[src/rtl/ctrl_fsm_rv32i.sv]
// ctrl_fsm_rv32i -- multi-cycle RV32I control unit.
//
// Sequences one instruction at a time through fetch handshake, decode,
// execute, optional data-memory access and register write-back. It also
// produces the ALU/datapath control words and the write strobes.
//
// Ports
//   clk, rst_n                     clock, async active-low reset
//   instr_valid/instr/instr_ready  fetch handshake (accept on valid & ready)
//   br_taken                       external branch comparator result
//   mem_ready                      data memory completion
//   cu_*                           registered ALU control fields
//   sel_in1/sel_in2                registered ALU operand selects
//   wb_sel, pc_sel                 write-back / next-PC selects
//   reg_we, mem_re, mem_we, pc_we  single-cycle commit strobes
//   trap, trap_cause               trap status (01 illegal, 10 mem timeout)
//
// state  | meaning
// FETCH  | instr_ready high, wait for instr_valid
// DECODE | check opcode, compute control word
// EXEC   | ALU cycle; branches resolve and commit PC here
// MEM    | hold mem_re/mem_we until mem_ready or timeout
// WB     | register write-back and PC update
// TRAP   | absorbing error state, left only by reset

module ctrl_fsm_rv32i #(
    parameter int unsigned MEM_TIMEOUT = 15
) (
    input  logic        clk,
    input  logic        rst_n,
    input  logic        instr_valid,
    input  logic [31:0] instr,
    output logic        instr_ready,
    input  logic        br_taken,
    input  logic        mem_ready,
    output logic [1:0]  cu_ALUtype,
    output logic        cu_adtype,
    output logic [1:0]  cu_gatype,
    output logic [1:0]  cu_shiftype,
    output logic        cu_sltype,
    output logic [1:0]  sel_in1,
    output logic        sel_in2,
    output logic [1:0]  wb_sel,
    output logic        pc_sel,
    output logic        reg_we,
    output logic        mem_re,
    output logic        mem_we,
    output logic        pc_we,
    output logic        trap,
    output logic [1:0]  trap_cause
);

    localparam logic [6:0] OPC_OP     = 7'b0110011;
    localparam logic [6:0] OPC_OPIMM  = 7'b0010011;
    localparam logic [6:0] OPC_LOAD   = 7'b0000011;
    localparam logic [6:0] OPC_STORE  = 7'b0100011;
    localparam logic [6:0] OPC_BRANCH = 7'b1100011;
    localparam logic [6:0] OPC_LUI    = 7'b0110111;
    localparam logic [6:0] OPC_AUIPC  = 7'b0010111;
    localparam logic [6:0] OPC_JAL    = 7'b1101111;
    localparam logic [6:0] OPC_JALR   = 7'b1100111;

    localparam int CW = $clog2(MEM_TIMEOUT + 1);
    // Counter value during the MEM_TIMEOUT-th wait cycle (counter starts at 0).
    localparam logic [CW-1:0] CNT_LAST = CW'(MEM_TIMEOUT - 1);

    typedef enum logic [2:0] {
        S_FETCH  = 3'd0,
        S_DECODE = 3'd1,
        S_EXEC   = 3'd2,
        S_MEM    = 3'd3,
        S_WB     = 3'd4,
        S_TRAP   = 3'd5
    } state_t;

    state_t          state_q, state_d;
    logic [31:0]     instr_q;
    logic [CW-1:0]   cnt_q, cnt_d;
    logic [1:0]      cause_q, cause_d;
    logic [1:0]      alu_type_q, alu_type_d;
    logic            ad_type_q, ad_type_d;
    logic [1:0]      ga_type_q, ga_type_d;
    logic [1:0]      sh_type_q, sh_type_d;
    logic            sl_type_q, sl_type_d;
    logic [1:0]      sel_in1_q, sel_in1_d;
    logic            sel_in2_q, sel_in2_d;
    logic            legal, load_instr, load_ctrl, ready_c;

    logic [6:0] opc;
    logic [2:0] funct3;
    logic       alt;
    logic       is_load, is_store, is_branch, is_jump;
    logic       unused_instr;

    assign opc       = instr_q[6:0];
    assign funct3    = instr_q[14:12];
    assign alt       = instr_q[30];
    assign is_load   = (opc == OPC_LOAD);
    assign is_store  = (opc == OPC_STORE);
    assign is_branch = (opc == OPC_BRANCH);
    assign is_jump   = (opc == OPC_JAL) || (opc == OPC_JALR);
    assign unused_instr = ^{instr_q[31], instr_q[29:15], instr_q[11:7]};

    // Control word decode from the latched instruction.
    always_comb begin
        legal      = 1'b1;
        alu_type_d = 2'b00;
        ad_type_d  = 1'b0;
        ga_type_d  = 2'b00;
        sh_type_d  = 2'b00;
        sl_type_d  = 1'b0;
        sel_in1_d  = 2'b00;
        sel_in2_d  = 1'b1;
        case (opc)
            OPC_OP, OPC_OPIMM: begin
                sel_in2_d = (opc == OPC_OPIMM);
                case (funct3)
                    3'b000: ad_type_d = (opc == OPC_OP) && alt;
                    3'b001: alu_type_d = 2'b10;
                    3'b010: alu_type_d = 2'b11;
                    3'b011: begin alu_type_d = 2'b11; sl_type_d = 1'b1; end
                    3'b100: begin alu_type_d = 2'b01; ga_type_d = 2'b10; end
                    3'b101: begin alu_type_d = 2'b10; sh_type_d = alt ? 2'b10 : 2'b01; end
                    3'b110: begin alu_type_d = 2'b01; ga_type_d = 2'b01; end
                    default: alu_type_d = 2'b01;
                endcase
            end
            OPC_LOAD, OPC_STORE, OPC_JALR: sel_in1_d = 2'b00;
            OPC_BRANCH, OPC_JAL, OPC_AUIPC: sel_in1_d = 2'b01;
            OPC_LUI: sel_in1_d = 2'b10;
            default: legal = 1'b0;
        endcase
    end

    always_comb begin
        state_d    = state_q;
        cnt_d      = cnt_q;
        cause_d    = cause_q;
        load_instr = 1'b0;
        load_ctrl  = 1'b0;
        ready_c    = 1'b0;
        reg_we     = 1'b0;
        mem_re     = 1'b0;
        mem_we     = 1'b0;
        pc_we      = 1'b0;
        pc_sel     = 1'b0;
        wb_sel     = 2'b00;
        case (state_q)
            S_FETCH: begin
                ready_c = 1'b1;
                if (instr_valid) begin
                    load_instr = 1'b1;
                    state_d    = S_DECODE;
                end
            end
            S_DECODE: begin
                if (!legal) begin
                    cause_d = 2'b01;
                    state_d = S_TRAP;
                end else begin
                    load_ctrl = 1'b1;
                    state_d   = S_EXEC;
                end
            end
            S_EXEC: begin
                if (is_load || is_store) begin
                    cnt_d   = '0;
                    state_d = S_MEM;
                end else if (is_branch) begin
                    pc_we   = 1'b1;
                    pc_sel  = br_taken;
                    state_d = S_FETCH;
                end else begin
                    state_d = S_WB;
                end
            end
            S_MEM: begin
                mem_re = is_load;
                mem_we = is_store;
                // Completion takes priority over the timeout in the last wait cycle.
                if (mem_ready) begin
                    if (is_load) begin
                        state_d = S_WB;
                    end else begin
                        pc_we   = 1'b1;
                        state_d = S_FETCH;
                    end
                end else if (cnt_q == CNT_LAST) begin
                    cause_d = 2'b10;
                    state_d = S_TRAP;
                end else begin
                    cnt_d = cnt_q + CW'(1);
                end
            end
            S_WB: begin
                reg_we  = !(is_store || is_branch);
                wb_sel  = is_load ? 2'b01 : (is_jump ? 2'b10 : 2'b00);
                pc_we   = 1'b1;
                pc_sel  = is_jump;
                state_d = S_FETCH;
            end
            S_TRAP: state_d = S_TRAP;
            default: state_d = S_FETCH;
        endcase
    end

    always_ff @(posedge clk or negedge rst_n) begin
        if (!rst_n) begin
            state_q    <= S_FETCH;
            instr_q    <= '0;
            cnt_q      <= '0;
            cause_q    <= '0;
            alu_type_q <= '0;
            ad_type_q  <= 1'b0;
            ga_type_q  <= '0;
            sh_type_q  <= '0;
            sl_type_q  <= 1'b0;
            sel_in1_q  <= '0;
            sel_in2_q  <= 1'b0;
        end else begin
            state_q <= state_d;
            cnt_q   <= cnt_d;
            cause_q <= cause_d;
            if (load_instr) instr_q <= instr;
            if (load_ctrl) begin
                alu_type_q <= alu_type_d;
                ad_type_q  <= ad_type_d;
                ga_type_q  <= ga_type_d;
                sh_type_q  <= sh_type_d;
                sl_type_q  <= sl_type_d;
                sel_in1_q  <= sel_in1_d;
                sel_in2_q  <= sel_in2_d;
            end
        end
    end

    // Gated by rst_n so instr_ready is low while reset is held.
    assign instr_ready = ready_c & rst_n;
    assign trap        = (state_q == S_TRAP);
    assign trap_cause  = cause_q;
    assign cu_ALUtype  = alu_type_q;
    assign cu_adtype   = ad_type_q;
    assign cu_gatype   = ga_type_q;
    assign cu_shiftype = sh_type_q;
    assign cu_sltype   = sl_type_q;
    assign sel_in1     = sel_in1_q;
    assign sel_in2     = sel_in2_q;

endmodule

[config.mk]
export PLATFORM = asap7
export DESIGN_NAME = ctrl_fsm_rv32i
export DESIGN_NICKNAME = d
export VERILOG_FILES = /design/src/rtl/ctrl_fsm_rv32i.sv
export SDC_FILE = /design/constraint.sdc
export NUM_CORES = 1
export LEC_CHECK = 0
export BUFFER_PORTS_ARGS = -buffer_cell BUFx2_ASAP7_75t_R
export CAP_MARGIN = 20
export CORE_MARGIN = 1.2
export CORE_UTILIZATION = 35
export CORNER = BC
export CTS_CLUSTER_SIZE = 14
export DETAILED_ROUTE_END_ITERATION = 7
export GPL_TIMING_DRIVEN = 0
export SLEW_MARGIN = 20
export SYNTH_ARGS = -nofsm -noshare
export SYNTH_HDL_FRONTEND = slang
export SYNTH_SLANG_ARGS = --single-unit
[constraint.sdc]
# times in ps, capacitances in fF
create_clock -name clk -period 380 [get_ports clk]
set_input_delay 38 -clock clk [delete_from_list [all_inputs] [get_ports clk]]
set_output_delay 38 -clock clk [all_outputs]
set_load 5 [all_outputs]
[asap7_excerpts/config.mk]
# Some lines of asap7/config.mk
# The design's config.mk overrides what is set with ?=.
export DONT_USE_CELLS          = *x1p*_ASAP7* *xp*_ASAP7*
export DONT_USE_CELLS          += SDF* ICG*
export MIN_ROUTING_LAYER       ?= M2
export MIN_CLK_ROUTING_LAYER   ?= M4
export MAX_ROUTING_LAYER       ?= M7
[asap7_excerpts/tech.lef]
# Some lines of asap7/lef/asap7_tech_1x_201209.lef
LAYER M2
  TYPE ROUTING ;
  DIRECTION HORIZONTAL ;
  WIDTH 0.018 ;
  PITCH 0.045 0.036 ;
END M2
LAYER M3
  TYPE ROUTING ;
  DIRECTION VERTICAL ;
  PITCH 0.036 ;
  WIDTH 0.018 ;
END M3
LAYER M4
  TYPE ROUTING ;
  DIRECTION HORIZONTAL ;
  PITCH 0.048 ;
  WIDTH 0.024 ;
END M4
LAYER M5
  TYPE ROUTING ;
  DIRECTION VERTICAL ;
  PITCH 0.048 ;
  WIDTH 0.024 ;
END M5
LAYER M6
  TYPE ROUTING ;
  DIRECTION HORIZONTAL ;
  PITCH 0.064 ;
  WIDTH 0.032 ;
END M6
LAYER M7
  TYPE ROUTING ;
  DIRECTION VERTICAL ;
  PITCH 0.064 ;
  WIDTH 0.032 ;
  TYPE ROUTING ;
  DIRECTION VERTICAL ;
END M7
# Some lines of asap7/lef/asap7sc7p5t_28_R_1x_220121a.lef
SITE asap7sc7p5t
  CLASS CORE ;
  SIZE 0.054 BY 0.270 ;
END asap7sc7p5t
[asap7_excerpts/setRC.tcl]
# Some lines of asap7/setRC.tcl
# kohm/um and fF/um, for estimates until the routed wires are extracted.
set_layer_rc -layer M2 -resistance 4.62311E-02 -capacitance 1.84542E-01
set_layer_rc -layer M3 -resistance 3.63251E-02 -capacitance 1.53955E-01
set_layer_rc -layer M4 -resistance 2.03083E-02 -capacitance 1.89434E-01
set_layer_rc -layer M5 -resistance 1.93005E-02 -capacitance 1.71593E-01
set_layer_rc -layer M6 -resistance 1.18619E-02 -capacitance 1.76146E-01
set_layer_rc -layer M7 -resistance 1.25311E-02 -capacitance 1.47030E-01
set_wire_rc -signal -resistance 3.23151E-02 -capacitance 1.73323E-01
set_wire_rc -clock -resistance 5.13971E-02 -capacitance 1.44549E-01
[asap7_excerpts/cells.lib]
/* Parts of the Liberty data used for synthesis and timing (excerpt, values as in the source).
   Cells: for some kinds of gate, the type with the most total area after synthesis of run 1. It
   also covers part of the worst setup path after synthesis of run 1. Delay tables are given for
   some arcs of that path, cut to the rows and columns near its slews and loads. Of an arc's
   conditions, only those that set its delay on the path are kept. Further tables are examples, with
   their first few index points only. Units and nominal conditions, the same in each file, are given
   once. Everything else is left out. */
/* asap7/lib/NLDM/asap7sc7p5t_AO_RVT_FF_nldm_211120.lib.gz */
library (asap7sc7p5t_AO_RVT_FF_nldm_211120) {
  delay_model : table_lookup;
  capacitive_load_unit (1,ff);
  leakage_power_unit : "1pW";
  time_unit : "1ps";
  voltage_unit : "1V";
  nom_temperature : 0;
  nom_voltage : 0.77;
  operating_conditions (PVT_0P77V_0C) {
    process : 1;
    temperature : 0;
    voltage : 0.77;
  }
  lu_table_template (delay_template_7x7_x1) {
    variable_1 : input_net_transition;
    variable_2 : total_output_net_capacitance;
  }
  cell (AO21x1_ASAP7_75t_R) {
    area : 0.08748;
    leakage_power () {
      value : 82.0151;
    }
    pin (Y) {
      direction : output;
      function : "(A1 * A2) + (B)";
      max_capacitance : 46.08;
    }
    pin (A1) {
      direction : input;
      capacitance : 0.620008;
      rise_capacitance : 0.620008;
      fall_capacitance : 0.611597;
    }
    pin (A2) {
      direction : input;
      capacitance : 0.634173;
      rise_capacitance : 0.634173;
      fall_capacitance : 0.634001;
    }
    pin (B) {
      direction : input;
      capacitance : 0.634463;
      rise_capacitance : 0.626818;
      fall_capacitance : 0.634463;
    }
  }
  cell (AOI211x1_ASAP7_75t_R) {
    area : 0.17496;
    pin (Y) {
      direction : output;
      function : "(!A1 * !B * !C) + (!A2 * !B * !C)";
      max_capacitance : 46.08;
      timing () {
        related_pin : "C";
        timing_sense : negative_unate;
        timing_type : combinational;
        when : "(!A1 * A2 * !B)";
        cell_fall (delay_template_7x7_x1) {
          index_1 ("5, 10, 20");
          index_2 ("1.44, 2.88, 5.76");
          values ( \
            "7.70586, 11.1809, 17.9548", \
            "9.24734, 12.6983, 19.5069", \
            "11.7514, 15.8443, 22.7371" \
          );
        }
      }
    }
    pin (A1) {
      direction : input;
      capacitance : 0.91577;
      rise_capacitance : 0.9071;
      fall_capacitance : 0.91577;
    }
    pin (A2) {
      direction : input;
      capacitance : 0.997;
      rise_capacitance : 0.981187;
      fall_capacitance : 0.997;
    }
    pin (B) {
      direction : input;
      capacitance : 0.975073;
      rise_capacitance : 0.958762;
      fall_capacitance : 0.975073;
    }
    pin (C) {
      direction : input;
      capacitance : 1.05968;
      rise_capacitance : 1.05968;
      fall_capacitance : 1.05803;
    }
  }
}
/* asap7/lib/NLDM/asap7sc7p5t_INVBUF_RVT_FF_nldm_220122.lib.gz */
library (asap7sc7p5t_INVBUF_RVT_FF_nldm_211120) {
  lu_table_template (delay_template_7x7_x1) {
    variable_1 : input_net_transition;
    variable_2 : total_output_net_capacitance;
  }
  cell (BUFx3_ASAP7_75t_R) {
    area : 0.08748;
    pin (Y) {
      direction : output;
      function : "A";
      max_capacitance : 92.16;
      timing () {
        related_pin : "A";
        timing_sense : positive_unate;
        timing_type : combinational;
        cell_fall (delay_template_7x7_x1) {
          index_1 ("10, 20, 40");
          index_2 ("5.76, 11.52, 23.04");
          values ( \
            "18.1104, 22.91, 31.9999", \
            "21.196, 26.0084, 35.091", \
            "26.0286, 30.9357, 40.0614" \
          );
        }
      }
    }
    pin (A) {
      direction : input;
      capacitance : 0.693513;
      rise_capacitance : 0.693366;
      fall_capacitance : 0.693513;
    }
  }
  cell (INVx1_ASAP7_75t_R) {
    area : 0.04374;
    leakage_power () {
      value : 32.6162;
    }
    pin (Y) {
      direction : output;
      function : "!A";
      max_capacitance : 46.08;
      timing () {
        related_pin : "A";
        timing_sense : negative_unate;
        timing_type : combinational;
        cell_rise (delay_template_7x7_x1) {
          index_1 ("10, 20, 40");
          index_2 ("1.44, 2.88, 5.76");
          values ( \
            "8.77241, 12.5882, 20.1878", \
            "11.5546, 16.0743, 23.6779", \
            "15.3862, 21.4407, 30.6086" \
          );
        }
      }
    }
    pin (A) {
      direction : input;
      capacitance : 0.683716;
      rise_capacitance : 0.683678;
      fall_capacitance : 0.683716;
    }
  }
}
/* asap7/lib/NLDM/asap7sc7p5t_OA_RVT_FF_nldm_211120.lib.gz */
library (asap7sc7p5t_OA_RVT_FF_nldm_211120) {
  lu_table_template (delay_template_7x7_x1) {
    variable_1 : input_net_transition;
    variable_2 : total_output_net_capacitance;
  }
  cell (OAI22x1_ASAP7_75t_R) {
    area : 0.1458;
    pin (Y) {
      direction : output;
      function : "(!A1 * !A2) + (!B1 * !B2)";
      max_capacitance : 46.08;
      timing () {
        related_pin : "B1";
        timing_sense : negative_unate;
        timing_type : combinational;
        when : "(A1 * A2 * !B2)";
        cell_rise (delay_template_7x7_x1) {
          index_1 ("10, 20");
          index_2 ("0.72, 1.44, 2.88");
          values ( \
            "10.254, 12.1332, 15.8606", \
            "12.2839, 14.3653, 18.1812" \
          );
        }
      }
    }
    pin (A1) {
      direction : input;
      capacitance : 1.19764;
      rise_capacitance : 1.18129;
      fall_capacitance : 1.19764;
    }
    pin (A2) {
      direction : input;
      capacitance : 1.33519;
      rise_capacitance : 1.33519;
      fall_capacitance : 1.33423;
    }
    pin (B1) {
      direction : input;
      capacitance : 1.10439;
      rise_capacitance : 1.10301;
      fall_capacitance : 1.10439;
    }
    pin (B2) {
      direction : input;
      capacitance : 1.24926;
      rise_capacitance : 1.24926;
      fall_capacitance : 1.23281;
    }
  }
}
/* asap7/lib/NLDM/asap7sc7p5t_SIMPLE_RVT_FF_nldm_211120.lib.gz */
library (asap7sc7p5t_SIMPLE_RVT_FF_nldm_250407) {
  lu_table_template (delay_template_7x7) {
    variable_1 : input_net_transition;
    variable_2 : total_output_net_capacitance;
  }
  cell (AND5x2_ASAP7_75t_R) {
    area : 0.2916;
    pin (Y) {
      direction : output;
      function : "(A * B * C * D * E)";
      max_capacitance : 368.64;
      timing () {
        related_pin : "D";
        timing_sense : positive_unate;
        timing_type : combinational;
        cell_rise (delay_template_7x7) {
          index_1 ("20, 40");
          index_2 ("5.76, 11.52");
          values ( \
            "38.3119, 47.3859", \
            "40.7251, 49.857" \
          );
        }
      }
    }
    pin (A) {
      direction : input;
      capacitance : 1.08663;
      rise_capacitance : 1.08328;
      fall_capacitance : 1.08663;
    }
    pin (B) {
      direction : input;
      capacitance : 1.0386;
      rise_capacitance : 1.0386;
      fall_capacitance : 1.00759;
    }
    pin (C) {
      direction : input;
      capacitance : 1.07039;
      rise_capacitance : 1.07039;
      fall_capacitance : 1.03911;
    }
    pin (D) {
      direction : input;
      capacitance : 1.03709;
      rise_capacitance : 1.03709;
      fall_capacitance : 1.00225;
    }
    pin (E) {
      direction : input;
      capacitance : 1.02537;
      rise_capacitance : 1.02537;
      fall_capacitance : 0.990492;
    }
  }
  cell (OR4x1_ASAP7_75t_R) {
    area : 0.10206;
    pin (Y) {
      direction : output;
      function : "(A) + (B) + (C) + (D)";
      max_capacitance : 46.08;
      timing () {
        related_pin : "A";
        timing_sense : positive_unate;
        timing_type : combinational;
        cell_fall (delay_template_7x7) {
          index_1 ("10, 20");
          index_2 ("1.44, 2.88");
          values ( \
            "25.6279, 30.3266", \
            "28.3186, 33.0125" \
          );
        }
      }
    }
    pin (A) {
      direction : input;
      capacitance : 0.65693;
      rise_capacitance : 0.65693;
      fall_capacitance : 0.65538;
    }
    pin (B) {
      direction : input;
      capacitance : 0.613645;
      rise_capacitance : 0.602144;
      fall_capacitance : 0.613645;
    }
    pin (C) {
      direction : input;
      capacitance : 0.612334;
      rise_capacitance : 0.599666;
      fall_capacitance : 0.612334;
    }
    pin (D) {
      direction : input;
      capacitance : 0.630443;
      rise_capacitance : 0.61667;
      fall_capacitance : 0.630443;
    }
  }
}
/* asap7/lib/NLDM/asap7sc7p5t_SEQ_RVT_FF_nldm_220123.lib */
library (asap7sc7p5t_SEQ_RVT_FF_nldm_220123) {
  lu_table_template (delay_template_7x7) {
    variable_1 : input_net_transition;
    variable_2 : total_output_net_capacitance;
  }
  power_lut_template (passive_power_template_7x1) {
    variable_1 : input_transition_time;
  }
  cell (DFFASRHQNx1_ASAP7_75t_R) {
    area : 0.37908;
    leakage_power () {
      value : 190.671;
    }
    pin (QN) {
      direction : output;
      function : "IQN";
      max_capacitance : 46.08;
      timing () {
        related_pin : "CLK";
        timing_sense : non_unate;
        timing_type : rising_edge;
        cell_fall (delay_template_7x7) {
          index_1 ("5, 10, 20");
          index_2 ("1.44, 2.88, 5.76");
          values ( \
            "40.4407, 46.7566, 56.3899", \
            "41.9779, 48.2945, 57.9249", \
            "44.7739, 51.0991, 60.73" \
          );
        }
      }
    }
    pin (CLK) {
      direction : input;
      capacitance : 0.503152;
      rise_capacitance : 0.503152;
      fall_capacitance : 0.502958;
      internal_power () {
        when : "(!D * !RESETN * !SETN * !QN)";
        rise_power (passive_power_template_7x1) {
          index_1 ("5, 10");
          values ( \
            "0.3345, 0.32966" \
          );
        }
      }
    }
    pin (D) {
      direction : input;
      capacitance : 0.623429;
      rise_capacitance : 0.623429;
      fall_capacitance : 0.620511;
    }
    pin (RESETN) {
      direction : input;
      capacitance : 0.802909;
      rise_capacitance : 0.802909;
      fall_capacitance : 0.800303;
    }
    pin (SETN) {
      direction : input;
      capacitance : 1.16446;
      rise_capacitance : 1.16211;
      fall_capacitance : 1.16446;
    }
    ff (IQN,IQNN) {
      clear : "!SETN";
      clocked_on : "CLK";
      next_state : "!D";
      preset : "!RESETN";
    }
  }
}
== Word level (Yosys, flattened, before mapping) ==
Index checks and enable logic that the tools add are counted.

* $add $sub $neg: 1
* Reductions and logical operators: 17
* Bitwise logic cells: 1
* Multiplexer cells: 49
* Equality and inequality tests: 28

{| class="wikitable"
|+ Operators by type and width
! kind !! number
|-
| 2-to-1 mux 2 bit || 11
|-
| == test 7 x 6 -> 1 bit (second input constant) || 3
|-
| == test 7 bit (second input constant) || 3
|-
| 2-to-1 mux 3 bit || 7
|-
| 2-to-1 mux 1 bit || 20
|-
| == test 3 bit (second input constant) || 5
|-
| case mux 3 bit (5 select lines) || 1
|-
| == test 7 x 5 -> 1 bit (second input constant) || 2
|-
| == test 3 x 2 -> 1 bit (second input constant) || 4
|-
| 2-to-1 mux 4 bit || 3
|-
| != test 2 bit (second input constant) || 6
|-
| case mux 2 bit (2 select lines) || 3
|-
| OR reduction 9 bit || 1
|-
| case mux 4 bit (2 select lines) || 1
|-
| AND reduction 4 bit || 2
|-
| == test 7 x 2 -> 1 bit (second input constant) || 1
|-
| == test 3 x 1 -> 1 bit (second input constant) || 2
|-
| logical NOT 3 bit || 2
|-
| case mux 2 bit (3 select lines) || 1
|-
| OR reduction 2 bit || 3
|-
| adder 4 x 1 -> 4 bit (second input constant) || 1
|-
| == test 4 bit (second input constant) || 1
|-
| nonzero test 2 bit || 2
|-
| logical OR 1 bit || 3
|-
| 8 further kinds || 8
|}

* Output and inout port bits: 22
* Register bits: 51

== Logic depth before layout (Yosys ltp) ==
Gate-level depths: netlist of run 1.

* Word-level depth: 5
* Depth in mapped cells: 7

== Least setup slack after synthesis of run 1 ==
No wires, ideal clock.

* Path type: register to register
* From: register instr_q[6]
* To: register sh_type_q[1], in the netlist cu_shiftype[1]
* Slack: 179.8 ps
* Clock period less this slack: 200.2 ps
* Arrival time: 184.5 ps
* Path buffers: 1
* Data required time: 364.3 ps
* Stages on the path, launching flop included: 7
* Path through: DFFASRHQNx1 INVx1 AND5x2 AOI211x1 BUFx3 OR4x1 OAI22x1

* Word-level cells in the longest chain between the ends: 5
* Elaborated cells between the ends (all ways): 15
* Classes of those cells: 9 x eq/ne; 4 x mux; 2 x reduce/logical

{| class="wikitable"
|+ Ends and longest elaborated chain
! element !! line !! RTL
|-
| start, declared || 77 || <nowiki>logic [31:0] instr_q;</nowiki>
|-
| start signal, assigned || 224 || <nowiki>if (load_instr) instr_q <= instr;</nowiki>
|-
| == test 7 x 2 -> 1 bit, or another cell as far along || 114 || <nowiki>case (opc)</nowiki>
|-
| OR reduction 9 bit (no source line) || - ||
|-
| 2-to-1 mux 1 bit || 114 ||
|-
| 2-to-1 mux 1 bit || 157 || <nowiki>if (!legal) begin</nowiki>
|-
| 2-to-1 mux 1 bit || 148 || <nowiki>case (state_q)</nowiki>
|-
| end signal, assigned || 229 || <nowiki>sh_type_q <= sh_type_d;</nowiki>
|-
| end, declared || 83 || <nowiki>logic [1:0] sh_type_q, sh_type_d;</nowiki>
|}

Several ways; a longest one is shown, not always the timed one.
A chain may end at the register's enable or synchronous reset.

== Worst setup path after layout of run 1 ==
* From: register state_q[1]
* To: output pc_we

* Word-level cells in the longest chain between the ends: 2
* Elaborated cells between the ends (all ways): 4
* Classes of those cells: 3 x eq/ne; 1 x mux

{| class="wikitable"
|+ Ends and longest elaborated chain
! element !! line !! RTL
|-
| start, declared || 76 || <nowiki>state_t state_q, state_d;</nowiki>
|-
| start signal, assigned || 221 || <nowiki>state_q <= state_d;</nowiki>
|-
| == test 3 bit or == test 3 x 2 -> 1 bit (tied branches) || 148 ||
|-
| case mux 1 bit (3 select lines) (*) || 148 ||
|-
| end, declared || 48 || <nowiki>output logic pc_we,</nowiki>
|}

Mark *: on every way between the ends. The rest lies on a longest branch, timed or not.

== Use of the excerpt's cells after synthesis of run 1 ==
{| class="wikitable"
|+ Cells by type
! cell !! number !! total area (um^2)
|-
| DFFASRHQNx1 || 31 || 11.751
|-
| AO21x1 || 16 || 1.400
|-
| INVx1 || 27 || 1.181
|-
| OR4x1 || 10 || 1.021
|-
| AND5x2 || 2 || 0.583
|-
| OAI22x1 || 2 || 0.292
|-
| AOI211x1 || 1 || 0.175
|-
| BUFx3 || 2 || 0.175
|-
| types not in the excerpt (26) || 96 || 9.550
|-
| total || 187 || 26.127
|}

== Worst setup path after synthesis of run 1, arc by arc ==
No wires, ideal clock.

* Path type: register to register
* Launch clock arrival: 0.0 ps

{| class="wikitable"
|+ Arcs
! cell !! pins !! transitions !! input transition (ps) !! output load (fF) !! cell delay (ps) !! arrival at the output (ps)
|-
| DFFASRHQNx1 || CLK -> QN || rise -> fall || 0.0 || 4.67 || 51.2 || 51.2
|-
| INVx1 || A -> Y || fall -> rise || 35.3 || 2.67 || 19.3 || 70.5
|-
| AND5x2 || D -> Y || rise -> rise || 24.2 || 2.57 || 33.8 || 104.3
|-
| AOI211x1 || C -> Y || rise -> fall || 15.6 || 2.78 || 14.2 || 118.5
|-
| BUFx3 || A -> Y || fall -> fall || 34.4 || 6.32 || 25.1 || 143.6
|-
| OR4x1 || A -> Y || fall -> fall || 14.5 || 2.21 || 29.3 || 173.0
|-
| OAI22x1 || B1 -> Y || fall -> rise || 17.4 || 0.62 || 11.5 || 184.5
|}

* Arrival time: 184.5 ps
* Data required time: 364.3 ps
* Slack: 179.8 ps

==> impl_metrics.csv, run 1 <==
group,metric,value,unit
status,status,"completed",
power_and_ir_drop,switchingPower,0.0002509,W
floorplanning,num_rows,31,
synthesis,seq_area_frac_synth,44.98,%
cts,postCtsHoldBufs,0,
timing,hold_viol,0,
floorplanning,die_w,11.04,um
synthesis,synth_top_area_share,44.98,%
power_and_ir_drop,p_clk_share,15.2,%
power_and_ir_drop,switching_share,42.98,%
placement,gp_congestion,0.5516,
timing,clock.fmax,3949,MHz
critical_path,crit_slowest_cell,"DFFASRHQNx1",
critical_path,path_cells,"INVx1 > AND3x1 > AND2x2 > AO21x1 > BUFx2",
route,wl_per_cell,1.545,um
power_and_ir_drop,p_per_area,17840,mW/mm^2
cts,post_cts_resized,0,
cts,clock_latency,37,ps
timing,drv_slew,0,
power_and_ir_drop,combPwrFrac,49.7,%
timing,worst_slew_pin_slew,104.7,ps
layout,antenna_cells,0,
route,drt_wl_total,499,um
timing,min_period,253.2,ps
floorplanning,core_area,71.86,um^2
critical_path,cp.required,342,ps
floorplanning,die_area,121.9,um^2
layout,nFillCells,400,
cts,cts_buffers,5,
placement,place_inst,316,
floorplanning,ios,59,
layout,syn_to_final_growth,25.22,%
timing,tns,0,ps
route,route.detailed.drc,0,
cts,clock_path_buffers,2,
critical_path,max_stage_delay,58,ps
critical_path,crit_arrival,215,ps
placement,hpwl,388.5,um
layout,multi_input_area,12.29,um^2
timing,finClkSkew,2.904,ps
floorplanning,die_h,11.04,um
critical_path,cpLargestDelayFamily,"flip-flops",
synthesis,synth_seq_cells,31,
power_and_ir_drop,p_seq_share,35.1,%
floorplanning,start_util,36.36,%
route,wl_m2,200,um
layout,seq_area,11.75,um^2
route,wl_m3,228,um
synthesis,synthFlopType,"DFFASRHQNx1",
critical_path,reg2reg_slack,161,ps
power_and_ir_drop,power.leakage,15.38,nW
grt,grt_pass1_wl,826,um
timing,rsz0062_at_grt,"false",
critical_path,end_kind,"output port",
placement,portBuffers,37,
route,via_per_inst,5.898,
critical_path,cp_num_buf_inv,2,
hold_path,hp-class,"primary input to flip-flop",
synthesis,yosysTopAreaCell,"DFFASRHQNx1",
critical_path,cp-start-kind,"flip-flop",
synthesis,synthCells,187,
power_and_ir_drop,peakVddDrop,3.056,mV
synthesis,synth_area_leaders,"DFFASRHQNx1, AO21x1, INVx1",
power_and_ir_drop,p_int,0.0003328,W
timing,slew_headroom,67.28,%
critical_path,crit_type,"flip-flop to output port",
route,first_pass_iters,2,
timing,timing.final.crit_share,66.64,%
synthesis,synth_commonest_cells,"DFFASRHQNx1, INVx1, AO21x1",
synthesis,yosysUniqueCellTypes,34,
synthesis,synth.most_common_cell,"DFFASRHQNx1",
cts,cts_setup_buffers,0,
route,m4_length,42,um
layout,fin_cells,323,
cts,tritoncts,"built",
critical_path,crit_fanout,8,
grt,grt.total_usage,5.180,%
timing,setup_violations,0,
grt,grt.overflow.total,0,
grt,grt_max_degree,33,
synthesis,syn_area,26.13,um^2
job,drv_cap,0,
cts,cts_root_buffer,"BUFx2",
synthesis,async_flop_share,100.0,%
cts,clock_sinks,31,
route,drt-initial-drc-count,50,
grt,grt_pass1_vias,1789,
layout,drive_gt1_share,30.27,%
synthesis,yosys_warnings,1,
layout,layout.nets,298,
synthesis,synth_area_per_cell,0.1397,um^2
cts,h-tree-depth,2,
route,vias,1905,
route,antenna_left,0,
cts,clkSlewWorstSetupHoldPaths,21,ps
==> cells in the final DEF (no fill, tap or decap), types with 2 or more instances in the layout <==
cell type and count:
AND2x2 7, AND3x1 11, AND4x1 3, AND5x2 2, AO21x1 16, AOI21x1 5
BUFx2 46, BUFx3 2, DFFASRHQNx1 31, INVx1 27, NAND2x1 8, NOR2x1 13
OA21x2 6, OAI21x1 8, OAI22x1 2, OR2x2 5, OR3x1 8, OR4x1 10
OR5x1 4, TIEHIx1 31
==> power by group through the flow <==
| stage | sequential, W | combinational, W | clock, W |
|---|---|---|---|
| global route | 0.000209 | 0.000305 | 0.0000938 |
| CTS | 0.000205 | 0.000292 | 0.0000903 |
| detailed placement | 0.000208 | 0.000291 | 0 |
| global placement | 0.000208 | 0.000290 | 0 |
| floorplan | 0.000203 | 0.000249 | 0 |
| finish | 0.000205 | 0.000290 | 0.0000887 |
==> worst reg2reg max path, stage by stage (launching register included) <==
cell and delay [ps]:
DFFASRHQNx1 60, INVx1 23, AND5x2 35, AOI211x1 16, BUFx3 27, OR4x1 32
OAI22x1 13
==> layout make-up <==
type                            instances  area share (%)
Tie cell                               31           4.144
Timing Repair Buffer                   37           8.244
Sequential cell                        31           35.92
Buffer                                  8           2.228
Multi-Input combinational cell        118           37.57
Inverter                               29           4.011
Clock buffer                            7           2.362
Tap cell                               62           5.526
==> stage by stage <==
step | cell area [um^2] | total power (W) | setup WS (ps) | util (%) | hold slack [ps]
CTS | 32.72 | 0.0005872 | 126.2 | 45.53 | 10.02
global route | 32.72 | 0.0006076 | 118.8 | 45.53 | 8.365
floorplan | 27.44 | 0.0004518 | 179.8 | - | 21.10
global placement | 31.94 | 0.0004980 | 166.6 | 44.45 | 38.09
finish | 32.72 | 0.0005837 | 126.8 | 45.53 | 11.09
detailed placement | 31.94 | 0.0004996 | 166.0 | 44.45 | 38.50
==> metal layers <==
| layer | share of wire [%] | vias up | GRT usage, % |
|---|---|---|---|
| M1 | - | 760 | - |
| M2 | 40 | 1026 | 11.69 |
| M3 | 46 | 94 | 9.445 |
| M4 | 8.4 | 25 | 1.961 |
| M5 | 5.6 | 0 | 2.470 |
| M6 | 0 | 0 | 0 |
| M7 | 0 | - | 0 |
==> worst paths after layout <==
path / start / end / cells after the start
worst max register to register: instr_q[6]$_DFFE_PN0P_ / cu_shiftype[1]$_DFFE_PN0P_ / 6
worst min register to register: cu_sltype$_DFFE_PN0P_ / cu_sltype$_DFFE_PN0P_ / 1
worst min-delay path: instr[3] / instr_q[3]$_DFFE_PN0P_ / 2
min in group asynchronous: rst_n / cnt_q[3]$_DFFE_PN0P_ / 1
worst max-delay path: state_q[1]$_DFFE_PN0P_ / pc_we / 5
max in group asynchronous: rst_n / cu_shiftype[0]$_DFFE_PN0P_ / 1
==> state kept, by name, indices dropped and copies added (netlist names) <==
register,count
sel_in1,2
cu_adtype,1
trap_cause,2
cu_shiftype,2
cu_sltype,1
cu_gatype,2
cu_ALUtype,2
cnt_q,4
sel_in2,1
instr_q,11
state_q,3
==> kinds of logic after synthesis <==
group | share of synthesized area [%]
compound gates | 19.53
simple gates | 27.51
flops | 44.98
other cells | 0.1674
buf+inv | 7.813
Note: power is estimated with default switching activity, not from simulation.
==> inputs of run 2 (changes only) <==
clock period = 220 ps   (was 380 ps; I/O delays follow)
==> impl_metrics.csv, run 2 (synthesis gave the netlist of run 1 again) <==
group,metric,value,unit
cts,cts_buffers,5,
floorplanning,die_area,121.9,um^2
floorplanning,num_rows,31,
route,route.detailed.drc,0,
layout,syn_to_final_growth,31.81,%
power_and_ir_drop,p_seq_share,31.9,%
critical_path,crit_slowest_cell,"DFFASRHQNx1",
timing,tns,0,ps
cts,clkSlewWorstSetupHoldPaths,21,ps
grt,grt.total_usage,5.313,%
layout,final_common_cell,"BUFx2",
job,drv_cap,0,
critical_path,reg2reg_slack,14,ps
cts,tritoncts,"built",
route,first_pass_iters,2,
layout,antenna_cells,0,
timing,slew_headroom,67.84,%
critical_path,cpLargestDelayFamily,"simple AND/OR/NAND/NOR gates",
route,wl_m2,210,um
cts,clock_sinks,31,
floorplanning,start_util,36.36,%
power_and_ir_drop,p_per_area,30670,mW/mm^2
layout,final_cell_mix,"BUFx2, DFFASRHQNx1, TIEHIx1",
floorplanning,core_area,71.86,um^2
layout,reg_top3,"instr_q: 11 flops, cnt_q: 4 flops, state_q: 3 flops",
critical_path,endpoint,"pc_we",
power_and_ir_drop,switchingPower,0.0004471,W
placement,gp_congestion,0.5516,
critical_path,cp-startpoint,"state_q[1]$_DFFE_PN0P_",
route,wl_m3,241,um
critical_path,reg2reg_depth,7,
timing,timing.final.crit_share,96.16,%
layout,largest_register_ffs,11,
power_and_ir_drop,p_int,0.0006093,W
timing,rsz0062_at_grt,"false",
status,status,"finished, violations left",
power_and_ir_drop,power.leakage,16.63,nW
critical_path,crit_arrival,190,ps
power_and_ir_drop,combPwrFrac,53.6,%
timing,drv_slew,0,
grt,grt_pass1_wl,853,um
route,via_per_inst,5.795,
timing,hold_viol,3,
hold_path,hp-class,"primary input to async pin",
timing,worst_slew_pin_slew,102.9,ps
timing,setup_violations,0,
floorplanning,ios,59,
critical_path,cp_num_buf_inv,2,
critical_path,end_kind,"output port",
power_and_ir_drop,p_clk_share,14.5,%
floorplanning,die_w,11.04,um
critical_path,crit_fanout,8,
critical_path,cp.depth,5,
power_and_ir_drop,peakVddDrop,5.477,mV
status,failed_checks,"negative hold slack",
critical_path,max_stage_delay,49,ps
route,antenna_left,0,
placement,portBuffers,37,
route,vias,1982,
layout,layout.nets,317,
critical_path,path_cells,"INVx2 > AND3x1 > AND2x2 > AO21x1 > BUFx2",
grt,grt_max_degree,33,
placement,hpwl,388.5,um
critical_path,r2r_start,"instr_q[2]$_DFFE_PN0P_",
layout,drive_gt1_share,36.43,%
cts,h-tree-depth,2,
route,drt_wl_total,513,um
route,wl_per_cell,1.500,um
cts,clock_latency,37,ps
critical_path,r2r_end,"cu_shiftype[1]$_DFFE_PN0P_",
grt,grt.overflow.total,0,
critical_path,cp.required,198,ps
timing,finClkSkew,3.064,ps
timing,timing.hold.ws,-1.457,ps
cts,clock_path_buffers,2,
floorplanning,die_h,11.04,um
route,m4_length,37,um
cts,cts_root_buffer,"BUFx2",
power_and_ir_drop,switching_share,42.32,%
route,drt-initial-drc-count,75,
layout,largest_register,"instr_q",
timing,min_period,211.5,ps
timing,clock.fmax,4727,MHz
grt,grt_pass1_vias,1859,
critical_path,crit_type,"flip-flop to output port",
critical_path,cp-start-kind,"flip-flop",
[run 2: power groups by stage]
stage / Clock (W) / Sequential, W / Combinational [W]
5_1_grt: 0.000162 / 0.000342 / 0.000595
4_1_cts: 0.000156 / 0.000340 / 0.000546
6_report: 0.000153 / 0.000337 / 0.000566
3_3_place_gp: 0 / 0.000359 / 0.000501
2_1_floorplan: 0 / 0.000351 / 0.000429
3_5_place_dp: 0 / 0.000360 / 0.000503
[run 2: routing by layer]
layer | vias to the layer above | share of wire (%) | track usage (%)
M7 | - | 0 | 0
M5 | 0 | 4.7 | 2.267
M3 | 100 | 47 | 10.10
M4 | 23 | 7.2 | 1.830
M2 | 1061 | 41 | 11.90
M6 | 0 | 0 | 0
M1 | 798 | - | -
[run 2: cell type report]
| type | count | area, um^2 |
|---|---|---|
| Multi-Input combinational cell | 118 | 12.48 |
| Clock buffer | 7 | 0.7727 |
| Tie cell | 31 | 1.356 |
| Fill cell | 403 | 37.43 |
| Sequential cell | 31 | 11.75 |
| Timing Repair Buffer | 56 | 4.199 |
| Tap cell | 62 | 1.808 |
| Inverter | 29 | 1.341 |
| Buffer | 8 | 0.7290 |
[run 2: what timing repair did]
action	4_1_cts	5_1_grt
setup buffers	5	3
hold endpoints to repair	11	0
setup endpoints to repair	4	3
hold buffers	11	0
resized for setup	1	3
[run 2: through the flow]
step / total power (W) / area, um^2 / std cells / setup WS [ps] / util, %
after floorplan: 0.0007803 / 27.44 / 217 / 19.82 / -
after global placement: 0.0008602 / 31.94 / 316 / 6.589 / 44.45
after detailed placement: 0.0008629 / 31.94 / 316 / 5.973 / 44.45
after CTS: 0.001042 / 33.97 / 339 / 0.8968 / 47.27
after global routing: 0.001099 / 34.44 / 342 / 0.4441 / 47.92
final: 0.001056 / 34.44 / 342 / 8.459 / 47.92
[run 2: worst min path at each step]
stage | from | to | slack (ps) | cells after the start
5_1_grt | rst_n | cnt_q[3]$_DFFE_PN0P_ | 0.3 | 1
6_report | rst_n | cnt_q[3]$_DFFE_PN0P_ | -1 | 1
4_1_cts | rst_n | cnt_q[3]$_DFFE_PN0P_ | 0.6 | 1
3_3_place_gp | instr[4] | instr_q[4]$_DFFE_PN0P_ | 37 | 2
2_1_floorplan | rst_n | cnt_q[0]$_DFFE_PN0P_ | 5 | 0
3_5_place_dp | instr[3] | instr_q[3]$_DFFE_PN0P_ | 37 | 2
